$ cat src/rtl/i2cresponder.sv
`timescale 1ns/1ps
// I2C target serving an NREG-byte register bank at 7-bit address ADDR, also host read/write.
// Latency: sdao and wrpulse move 3 CLOCKs after the scli edge (2 sync stages + 1 register).
// Backpressure: none; no clock stretching, host writes always land (I2C wins on collision).
module i2cresponder #(
  parameter logic [6:0] ADDR   = 7'h20,
  parameter int         NREGL2 = 3
) (
  input  logic              CLOCK,
  input  logic              RESET,
  input  logic              scli,
  input  logic              sdai,
  output logic              sdao,
  input  logic [NREGL2-1:0] hostidx,
  output logic [7:0]        hostrdata,
  input  logic              hostwrite,
  input  logic [7:0]        hostwdata,
  output logic              wrpulse,
  output logic [NREGL2-1:0] wrindex,
  output logic              busy,
  output logic [2:0]        state
);
  localparam int NREG = 1 << NREGL2;

  typedef enum logic [2:0] {
    S_IDLE    = 3'd0,
    S_ADDR    = 3'd1,
    S_ADDRACK = 3'd2,
    S_WRBYTE  = 3'd3,
    S_WRACK   = 3'd4,
    S_RDBYTE  = 3'd5,
    S_RDACK   = 3'd6,
    S_IGNORE  = 3'd7
  } state_t;

  state_t            st;
  logic              scl_m, scls, scl_q;
  logic              sda_m, sdas, sda_q;
  logic              scl_rise, scl_fall, start_det, stop_det;
  logic [7:0]        shift;
  logic [7:0]        txbyte;
  logic [3:0]        bitcnt;
  logic [NREGL2-1:0] ptr;
  logic              rw, first, mack;
  logic [7:0]        bank [NREG];

  assign state     = st;
  assign hostrdata = bank[hostidx];

  // Two-flop synchronizers plus one cycle of history; left out of RESET so edge
  // history stays consistent with the bus and no phantom START/STOP appears after reset.
  always_ff @(posedge CLOCK) begin
    scl_m <= scli;
    scls  <= scl_m;
    scl_q <= scls;
    sda_m <= sdai;
    sdas  <= sda_m;
    sda_q <= sdas;
  end

  assign scl_rise  = scls & ~scl_q;
  assign scl_fall  = ~scls & scl_q;
  assign start_det = scls & scl_q & sda_q & ~sdas;
  assign stop_det  = scls & scl_q & ~sda_q & sdas;

  // Protocol FSM, bank storage and all registered outputs; START/STOP pre-empt bit handling.
  always_ff @(posedge CLOCK) begin
    if (RESET) begin
      st      <= S_IDLE;
      sdao    <= 1'b1;
      busy    <= 1'b0;
      wrpulse <= 1'b0;
      wrindex <= '0;
      ptr     <= '0;
      first   <= 1'b0;
      shift   <= '0;
      txbyte  <= '0;
      bitcnt  <= '0;
      rw      <= 1'b0;
      mack    <= 1'b1;
      for (int i = 0; i < NREG; i++) bank[i] <= '0;
    end else begin
      wrpulse <= 1'b0;
      // host write first so a same-cycle I2C commit to the same index overrides it
      if (hostwrite) bank[hostidx] <= hostwdata;
      if (start_det) begin
        st     <= S_ADDR;
        shift  <= '0;
        bitcnt <= '0;
        sdao   <= 1'b1;
        busy   <= 1'b0;
      end else if (stop_det) begin
        st   <= S_IDLE;
        sdao <= 1'b1;
        busy <= 1'b0;
      end else begin
        case (st)
          S_ADDR: begin
            if (scl_rise) begin
              shift  <= {shift[6:0], sdas};
              bitcnt <= bitcnt + 4'd1;
            end else if (scl_fall && bitcnt == 4'd8) begin
              if (shift[7:1] == ADDR && shift[7:1] != 7'd0) begin
                sdao <= 1'b0;
                rw   <= shift[0];
                busy <= 1'b1;
                st   <= S_ADDRACK;
              end else begin
                st <= S_IGNORE;
              end
            end
          end
          S_ADDRACK: begin
            if (scl_fall) begin
              bitcnt <= '0;
              shift  <= '0;
              if (!rw) begin
                sdao  <= 1'b1;
                first <= 1'b1;
                st    <= S_WRBYTE;
              end else begin
                txbyte <= bank[ptr];
                sdao   <= bank[ptr][7];
                ptr    <= ptr + 1'b1;
                st     <= S_RDBYTE;
              end
            end
          end
          S_WRBYTE: begin
            if (scl_rise) begin
              shift  <= {shift[6:0], sdas};
              bitcnt <= bitcnt + 4'd1;
            end else if (scl_fall && bitcnt == 4'd8) begin
              sdao   <= 1'b0;
              bitcnt <= '0;
              st     <= S_WRACK;
              if (first) begin
                ptr   <= shift[NREGL2-1:0];
                first <= 1'b0;
              end else begin
                bank[ptr] <= shift;
                wrpulse   <= 1'b1;
                wrindex   <= ptr;
                ptr       <= ptr + 1'b1;
              end
            end
          end
          S_WRACK: begin
            if (scl_fall) begin
              sdao  <= 1'b1;
              shift <= '0;
              st    <= S_WRBYTE;
            end
          end
          S_RDBYTE: begin
            // bit 7 went out on entry; the seven falls that follow shift out bits 6..0
            if (scl_fall) begin
              if (bitcnt == 4'd7) begin
                sdao <= 1'b1;
                st   <= S_RDACK;
              end else begin
                sdao   <= txbyte[6];
                txbyte <= {txbyte[6:0], 1'b0};
                bitcnt <= bitcnt + 4'd1;
              end
            end
          end
          S_RDACK: begin
            if (scl_rise) begin
              mack <= sdas;
            end else if (scl_fall) begin
              if (!mack) begin
                txbyte <= bank[ptr];
                sdao   <= bank[ptr][7];
                ptr    <= ptr + 1'b1;
                bitcnt <= '0;
                st     <= S_RDBYTE;
              end else begin
                sdao <= 1'b1;
                st   <= S_IGNORE;
              end
            end
          end
          S_IGNORE: sdao <= 1'b1;
          default:  sdao <= 1'b1;
        endcase
      end
    end
  end
endmodule

$ cat config.mk
export PLATFORM = asap7
export DESIGN_NAME = i2cresponder
export DESIGN_NICKNAME = d
export VERILOG_FILES = /design/src/rtl/i2cresponder.sv
export SDC_FILE = /design/constraint.sdc
export NUM_CORES = 1
export LEC_CHECK = 0
export ABC_AREA = 1
export BUFFER_PORTS_ARGS = -buffer_cell BUFx4_ASAP7_75t_R
export CORE_MARGIN = 1
export CORE_UTILIZATION = 57
export CORNER = BC
export CTS_CLUSTER_DIAMETER = 10
export DETAILED_ROUTE_END_ITERATION = 7
export PLACE_DENSITY = 0.83
export SLEW_MARGIN = 20
export SYNTH_ARGS = -nofsm -noshare
export SYNTH_HDL_FRONTEND = slang
export SYNTH_SLANG_ARGS = --single-unit
$ cat constraint.sdc
# times in ps, capacitances in fF
create_clock -name CLOCK -period 220 [get_ports CLOCK]
set_input_delay 11 -clock CLOCK [delete_from_list [all_inputs] [get_ports CLOCK]]
set_output_delay 11 -clock CLOCK [all_outputs]
set_load 5 [all_outputs]
======== Word-level counts from Yosys, hierarchy flattened ========
Memories as Yosys holds them, arrays and structs flattened. A register that Yosys moved wholly into a read port is not among the register bits.
Cells that the tools add are included.
word-level totals
  register bits after elaboration ......... 40
  RAM bits ................................ 64
  memories ................................ 1
  output and inout port bits .............. 17
  logic and storage cells ................. 187
  input port bits ......................... 16
operators by class
  reductions and logical operators ........ 28
  mux-type cells .......................... 84
  bitwise logic cells ..................... 15
  add/sub/neg operators ................... 2
  equal/unequal tests ..................... 38
memory list
  memory  depth  width  read ports  clocked after Yosys merged registers in  wr ports  RTL line  RTL
  bank    8      8      2           1                                        8         45        logic [7:0] bank [NREG];
operators with widths
  cell                number
  $mux 3              24
  $mux 7              7
  $ne 4x4->1 const B  10
  $reduce_and 10->1   4
  $mux 4              9
  $mux 1              32
  $mux 8              4
  $ne 2x2->1 const B  16
  $reduce_and 11->1   2
  $pmux 7 s3          1
  $pmux 4 s5          1
  $pmux 3 s6          1
  $pmux 8 s2          1
  $reduce_or 8->1     2
  $reduce_and 4->1    3
  $reduce_and 6->1    2
  $eq 3x3->1 const B  3
  $pmux 3 s3          1
  $not 1->1           8
  $reduce_bool 8->1   1
  $and 1x1->1         7
  $eq 7x6->1 const B  1
  $reduce_and 7->1    1
  $reduce_bool 7->1   1
  18 further kinds    25

======== Longest topological paths before layout ========
Gate-level depths: netlist of run 1.
  depth in word-level cells ............... 12
  gate-level depth with buffers ........... 12
  mapped depth without buffers ............ 10

======== Least setup slack after synthesis of run 1 ========
Ideal clock, no wire load.
  path kind ............................... flip-flop to flip-flop
  from .................................... register scl_q
  to ...................................... memory bank[1][7]
  required time ........................... 204.6 ps
  clock period less this slack ............ 238.0 ps
  slack ................................... -18.0 ps
  library setup time ...................... 15.4 ps
  arrival time ............................ 222.6 ps
  cell stages (with the launch flop) ...... 11
  buffers on the path ..................... 2
  path through ............................ DFFHQNx1 > NOR2x2 > INVx3 > NOR2x2 > NAND2x2 > NOR2x2 > BUFx12f > AOI21x1 > BUFx6f > NAND3x1 > NAND2x2
RTL lines
  element                 RTL line  RTL
  from (decl)             37        logic scl_m, scls, scl_q;
  from (signal assigned)  55        scl_q <= scls;
  to (decl)               45

==> results.cfg, run 1 <==
[floorplanning]
die_x_um = 17.0
die_y_um = 17.0
die_area_um2 = 289
rows = 55
initial_core_util_pct = 57.8
core_um2 = 222
io_pins = 33

[worst_setup_path]
rr_endpoint = bank[7][4]
critPathRequiredTime_ps = 263
endpoint = bank[7][4]
worstRegToRegCells = 11
ff2ff_setup_slack_ps = -4
worst_setup_path_start_kind = flip-flop
reg2reg_from = scls
critPathLaunch = scls
critPathMaxFanout = 8
critPathArrivalTime_ps = 267
worstSetupPathType = reg -> reg
crit_path_end_kind = flip-flop

[grt]
grt_overflow = 0
grt_pass1_vias = 8624
track_usage_pct = 12.5
grt_pass1_wl_um = 4480
grt_max_degree = 34

[sta]
clock_skew_ps = 6.01
fmax_mhz = 4460
period_share_pct = 102
drv_slew = 0
whs_ps = 1.67
setup_violations = 19
final.setup.worst_slack_ps = -4.05
worst_slew_pin_slew_ps = 95.7
rsz0062_at_grt = true
maxSlewHeadroom_pct = 70.1
period_needed_ps = 224
finalHoldViolations = 0

[logic_synthesis]
synth_top_area_share_pct = 24.3
async_flop_share_pct = 0
synth_cell_types = 35
syn_area_um2 = 128
synth_nets = 1128
synth-warning-count = 1
seq_area_frac_synth_pct = 24.3
syn_area_per_cell_um2 = 0.115
synth_top_area_cell = DFFHQNx1
syn_inst = 1112
synth_top_flop_cell = DFFHQNx1
ys_ff_latch = 107
synth_top_cells_by_area = DFFHQNx1, NAND2x1, NOR2x1, AOI21x1, NAND3x1

[placement]
post-dp-hpwl_um = 2180
dp_slack_ps = -4.88
dp.cells = 1263
gp_congestion = 0.600
placed_area_um2 = 137
portBuffers = 32

[layout]
drive_gt1_share_pct = 27.6
antennaDiodeCount = 0
fin_cells = 1320
final_cell_area_um2 = 146
final_util_pct = 65.5
nets = 1221
n_fill_cell = 1073
syn2layout_area_growth_pct = 13.4

[clock_network]
cts_buffers = 9
cts.clk_slew.worst_paths_ps = 27
cts_root_buf = BUFx4
clockBufferDepth = 2
cts_tree = built
htree_levels = 3
cts.sinks = 107
clkLatencyLatePin_ps = 54

[worst_hold_path]
hold_class = in -> reg
hold_depth = 5

[power_and_ir_drop]
vdd_drop_max_mv = 6.16
p_per_area_nw_per_um2 = 10700
power_leakage_nw = 102

[outcome]
run_status = complete, but fails checks
violations = setup timing

[routing]
vias_per_cell = 7.43
final_antenna_net_count = 0
vias = 9813
routed_wl_um = 2990
remaining_drc_errors = 0
wl_per_cell_um = 2.26
first_pass_iters = 4
first_iter_violations = 196

[flow_run]
drv_cap = 0
==> flip-flops by register name, indices dropped and copies added, names as in the netlist, named ones only <==
name,flops
bank,64
shift,8
txbyte,7
bitcnt,4
ptr,3
state,3
wrindex,3
busy,1
first,1
mack,1
rw,1
scl_m,1
scl_q,1
scls,1
sda_m,1
sda_q,1
sdao,1
sdas,1
wrpulse,1
==> report_power, final <==
part	switching [mW]	internal (mW)
logic	0.156	0.0966
registers	0.0106	0.747
clock network	0.300	0.247
==> cell type report <==
class	instances	area (um^2)	area share (%)
well taps	110	3.21	2.20
clock buffers	11	1.79	1.23
inverters	124	5.76	3.96
multi-input cells	812	87.2	59.9
clock inverters	5	1.04	0.711
flip-flops and latches	107	31.2	21.5
repair buffers	151	15.3	10.5
==> worst max-delay path, stage by stage, from the launching register on <==
cell and delay (ps):
DFFHQNx2 55, INVx4 13, NOR2x2 14, INVx3 10, NOR2x2 11, NAND2x2 17, NOR2x2 14, BUFx6f 20
AOI21x1 12, BUFx6f 21, NAND3x1 10, NAND2x1 11
==> placed cells by master (no fill, tap or decap), types with 2 or more instances in the layout <==
| cell type | count |
|---|---|
| AOI21x1 | 105 |
| INVx8 | 2 |
| BUFx6f | 23 |
| BUFx3 | 73 |
| NAND3x2 | 6 |
| NOR2x2 | 14 |
| OA211x2 | 16 |
| BUFx2 | 18 |
| BUFx12f | 3 |
| AO21x1 | 54 |
| BUFx4 | 42 |
| NAND2x2 | 30 |
| AND4x1 | 2 |
| INVx2 | 8 |
| OAI21x1 | 44 |
| BUFx24 | 2 |
| OA21x2 | 62 |
| INVx1 | 112 |
| NAND3x1 | 39 |
| XOR2x2 | 3 |
| OR4x1 | 7 |
| AND3x1 | 25 |
| NOR3x1 | 35 |
| DFFHQNx1 | 104 |
| AND2x2 | 17 |
| NAND2x1 | 195 |
| INVx4 | 2 |
| NOR3x2 | 3 |
| NOR2x1 | 149 |
| AO22x1 | 2 |
| DFFHQNx2 | 3 |
==> cell usage after synthesis, types with 16 or more instances <==
master and n:
AND2x2 17, AND3x1 25, AO21x1 54, AOI21x1 105, BUFx2 48, DFFHQNx1 107, INVx1 113, NAND2x1 214
NAND3x1 44, NOR2x1 151, NOR3x1 36, OA211x2 16, OA21x2 62, OAI21x1 44
==> how the worst min path moves through the flow <==
stage / slack, ps / startpoint / to
after detailed placement: 18 / scli / scl_m
final: 2 / hostwdata[1] / bank[2][1]
after global routing: 2 / hostwdata[1] / bank[7][1]
after global placement: 18 / scli / scl_m
after floorplan: 2 / scli / scl_m
after CTS: 0.04 / hostwdata[1] / bank[3][1]
==> metrics by stage <==
| step | setup TNS [ps] | power [mW] |
|---|---|---|
| after CTS | 0 | 1.54 |
| after floorplan | -322 | 0.963 |
| after global routing | -358 | 1.58 |
| after global placement | 0 | 1.02 |
| final | -21.4 | 1.56 |
| after detailed placement | -28.8 | 1.02 |
==> layer usage <==
layer	vias to the layer above	track usage, %	wire [um]
M3	718	25.0	1460
M7	-	0	0
M4	53	3.29	432
M2	5283	30.2	1030
M6	0	0	0
M5	0	2.15	69
M1	3759	-	-
==> logic make-up after synthesis <==
logic type      after synthesis  synth area share [%]
simple gates                523                  41.8
flops                       107                  24.3
compound gates              286                  24.2
buf+inv                     193                  9.32
xor+xnor                      3                 0.375
==> what timing repair did <==
action,in CTS,in global routing
gates resized for setup,7,29
setup buffers,2,19
cloned,0,3
hold buffers,17,0
endpoints found under the hold margin,34,0
setup endpoints to repair,24,81
pin swaps,0,25
Power figures use the tool's default switching activity.
==> inputs of run 2 (changes only) <==
Settings changed: RECOVER_POWER from default to 50, SKIP_LAST_GASP from default to 1.
==> run 2 against run 1 <==
Compared with the run above: worst setup slack got worse by 0.43 ps; critical path depth unchanged; core utilization decreased by 0.32 points; first-iteration DRC count increased by 18%; sequential power about the same; total power decreased by 0.21%; combinational power about the same; the flow still finishes with violations (setup timing); register-to-register slack about the same; clock skew decreased by 0.43 ps.
==> results.cfg, run 2 (synthesis gave the netlist of run 1 again) <==
[clock_network]
htree_levels = 3
cts_buffers = 9
cts.sinks = 107
cts.clk_slew.worst_paths_ps = 26
clkLatencyLatePin_ps = 54
cts_tree = built
clockBufferDepth = 2
cts_root_buf = BUFx4

[worst_setup_path]
worstSetupPathType = reg -> reg
crit_path_frequent_cell = NAND2x2
worst_setup_path_start_kind = flip-flop
critPathRequiredTime_ps = 262
cpPeakStageDelay_ps = 56
cp_slowest_cell = DFFHQNx2
crit_path_cell_trace = INVx4, NAND2x2, NAND2x2, NOR2x2, NAND2x2, NOR2x2, BUFx6f, AOI21x1, BUFx6f, NAND3x2, NAND2x1
critPathArrivalTime_ps = 267
critPathMaxFanout = 8
crit_path_end_kind = flip-flop

[sta]
finalHoldViolations = 0
worst_slew_pin_slew_ps = 97.0
setup_violations = 24
period_share_pct = 102
clock_skew_ps = 5.58
drv_slew = 0
fmax_mhz = 4450
tns_ps = -49.7
period_needed_ps = 224
maxSlewHeadroom_pct = 69.7
final.setup.worst_slack_ps = -4.48
rsz0062_at_grt = true

[grt]
grt_pass1_wl_um = 4480
track_usage_pct = 12.5
grt_use_m2_pct = 30.2
grt_max_degree = 34
busiest_layer = M2
grtUsagem3_pct = 24.9
grt_overflow = 0
grt_util_m4_pct = 3.29
grt_pass1_vias = 8625

[routing]
routed_wl_um = 2980
wl_per_cell_um = 2.26
vias = 9810
final_antenna_net_count = 0
vias_per_cell = 7.44
first_pass_iters = 4
first_iter_violations = 231
remaining_drc_errors = 0

[placement]
portBuffers = 32
post-dp-hpwl_um = 2180
dp_slack_ps = -4.88
placed_area_um2 = 137
gp_congestion = 0.600
dp.cells = 1263

[floorplanning]
initial_core_util_pct = 57.8
rows = 55
die_x_um = 17.0
die_area_um2 = 289
die_y_um = 17.0
io_pins = 33
core_um2 = 222

[layout]
syn2layout_area_growth_pct = 12.9
top_register = bank
nets = 1219
final_util_pct = 65.2
fin_cells = 1318
final_cell_mix = NAND2x1, NOR2x1, INVx1, AOI21x1, DFFHQNx1
reg.largest.list = bank x64, shift x8, txbyte x7
drive_gt1_share_pct = 26.7
largest_reg_flops = 64
antennaDiodeCount = 0
final_cell_area_um2 = 145
layout_commonest_cell = NAND2x1

[power_and_ir_drop]
p_per_area_nw_per_um2 = 10700
vdd_drop_max_mv = 6.15
power_leakage_nw = 101

[worst_hold_path]
hold_class = in -> reg

[outcome]
violations = setup timing
run_status = complete, but fails checks

[flow_run]
drv_cap = 0
run 2: changes by cell type in the layout (fill, tap and decap cells not counted):
cell / before / now
BUFx12f: 3 / 2
BUFx3: 73 / 70
BUFx4f: 1 / 2
BUFx6f: 23 / 24
NAND2x1: 195 / 208
NAND2x2: 30 / 17
NAND3x1: 39 / 37
NAND3x2: 6 / 8
NOR2x1: 149 / 148
NOR2x2: 14 / 15
run 2: final timing paths:
kind	from	end	slack, ps	cells after the start
worst min-delay path	hostwdata[1]	bank[1][1]	0.9	4
worst max register to register	scls	bank[7][4]	-4	11
worst min register to register	sda_m	sdas	29	1
worst max-delay path	scls	bank[7][4]	-4	11
run 2: area by class of cell:
type,instances,area (um^2)
Clock buffer,11,1.79
Clock inverter,5,1.04
Fill cell,1082,77.2
Inverter,124,5.76
Multi-Input combinational cell,812,86.8
Sequential cell,107,31.2
Tap cell,110,3.21
Timing Repair Buffer,149,15.1
run 2: worst max-delay path: cells and delay by family (launching register included):
kind,cells,cell delay (ps)
compound gates,1,12
buf+inv,3,54
flops,1,56
simple gates,7,85
run 2: layer usage:
metal / wire (um) / vias to the layer above
M7: 0 / -
M6: 0 / 0
M5: 62 / 0
M4: 425 / 47
M3: 1460 / 665
M2: 1020 / 5346
M1: - / 3752
run 2: per-stage QoR:
stage	hold WS, ps	power, mW
after global placement	17.9	1.02
after floorplan	1.80	0.963
after CTS	0.0370	1.54
after global routing	1.61	1.58
final	0.868	1.55
after detailed placement	18.0	1.02
run 2: timing repair:
action / CTS / global route
endpoints found under the setup margin: 24 / 78
setup buffers: 2 / 18
pin swaps: 0 / 11
hold endpoints to repair: 34 / 0
gates cloned: 0 / 2
gates resized for setup: 5 / 20
hold buffers: 17 / 0
run 2: power breakdown:
| part | internal, mW | switching [mW] |
|---|---|---|
| Sequential | 0.747 | 0.0106 |
| Combinational | 0.0960 | 0.154 |
| Clock | 0.247 | 0.300 |
| Total | 1.09 | 0.464 |
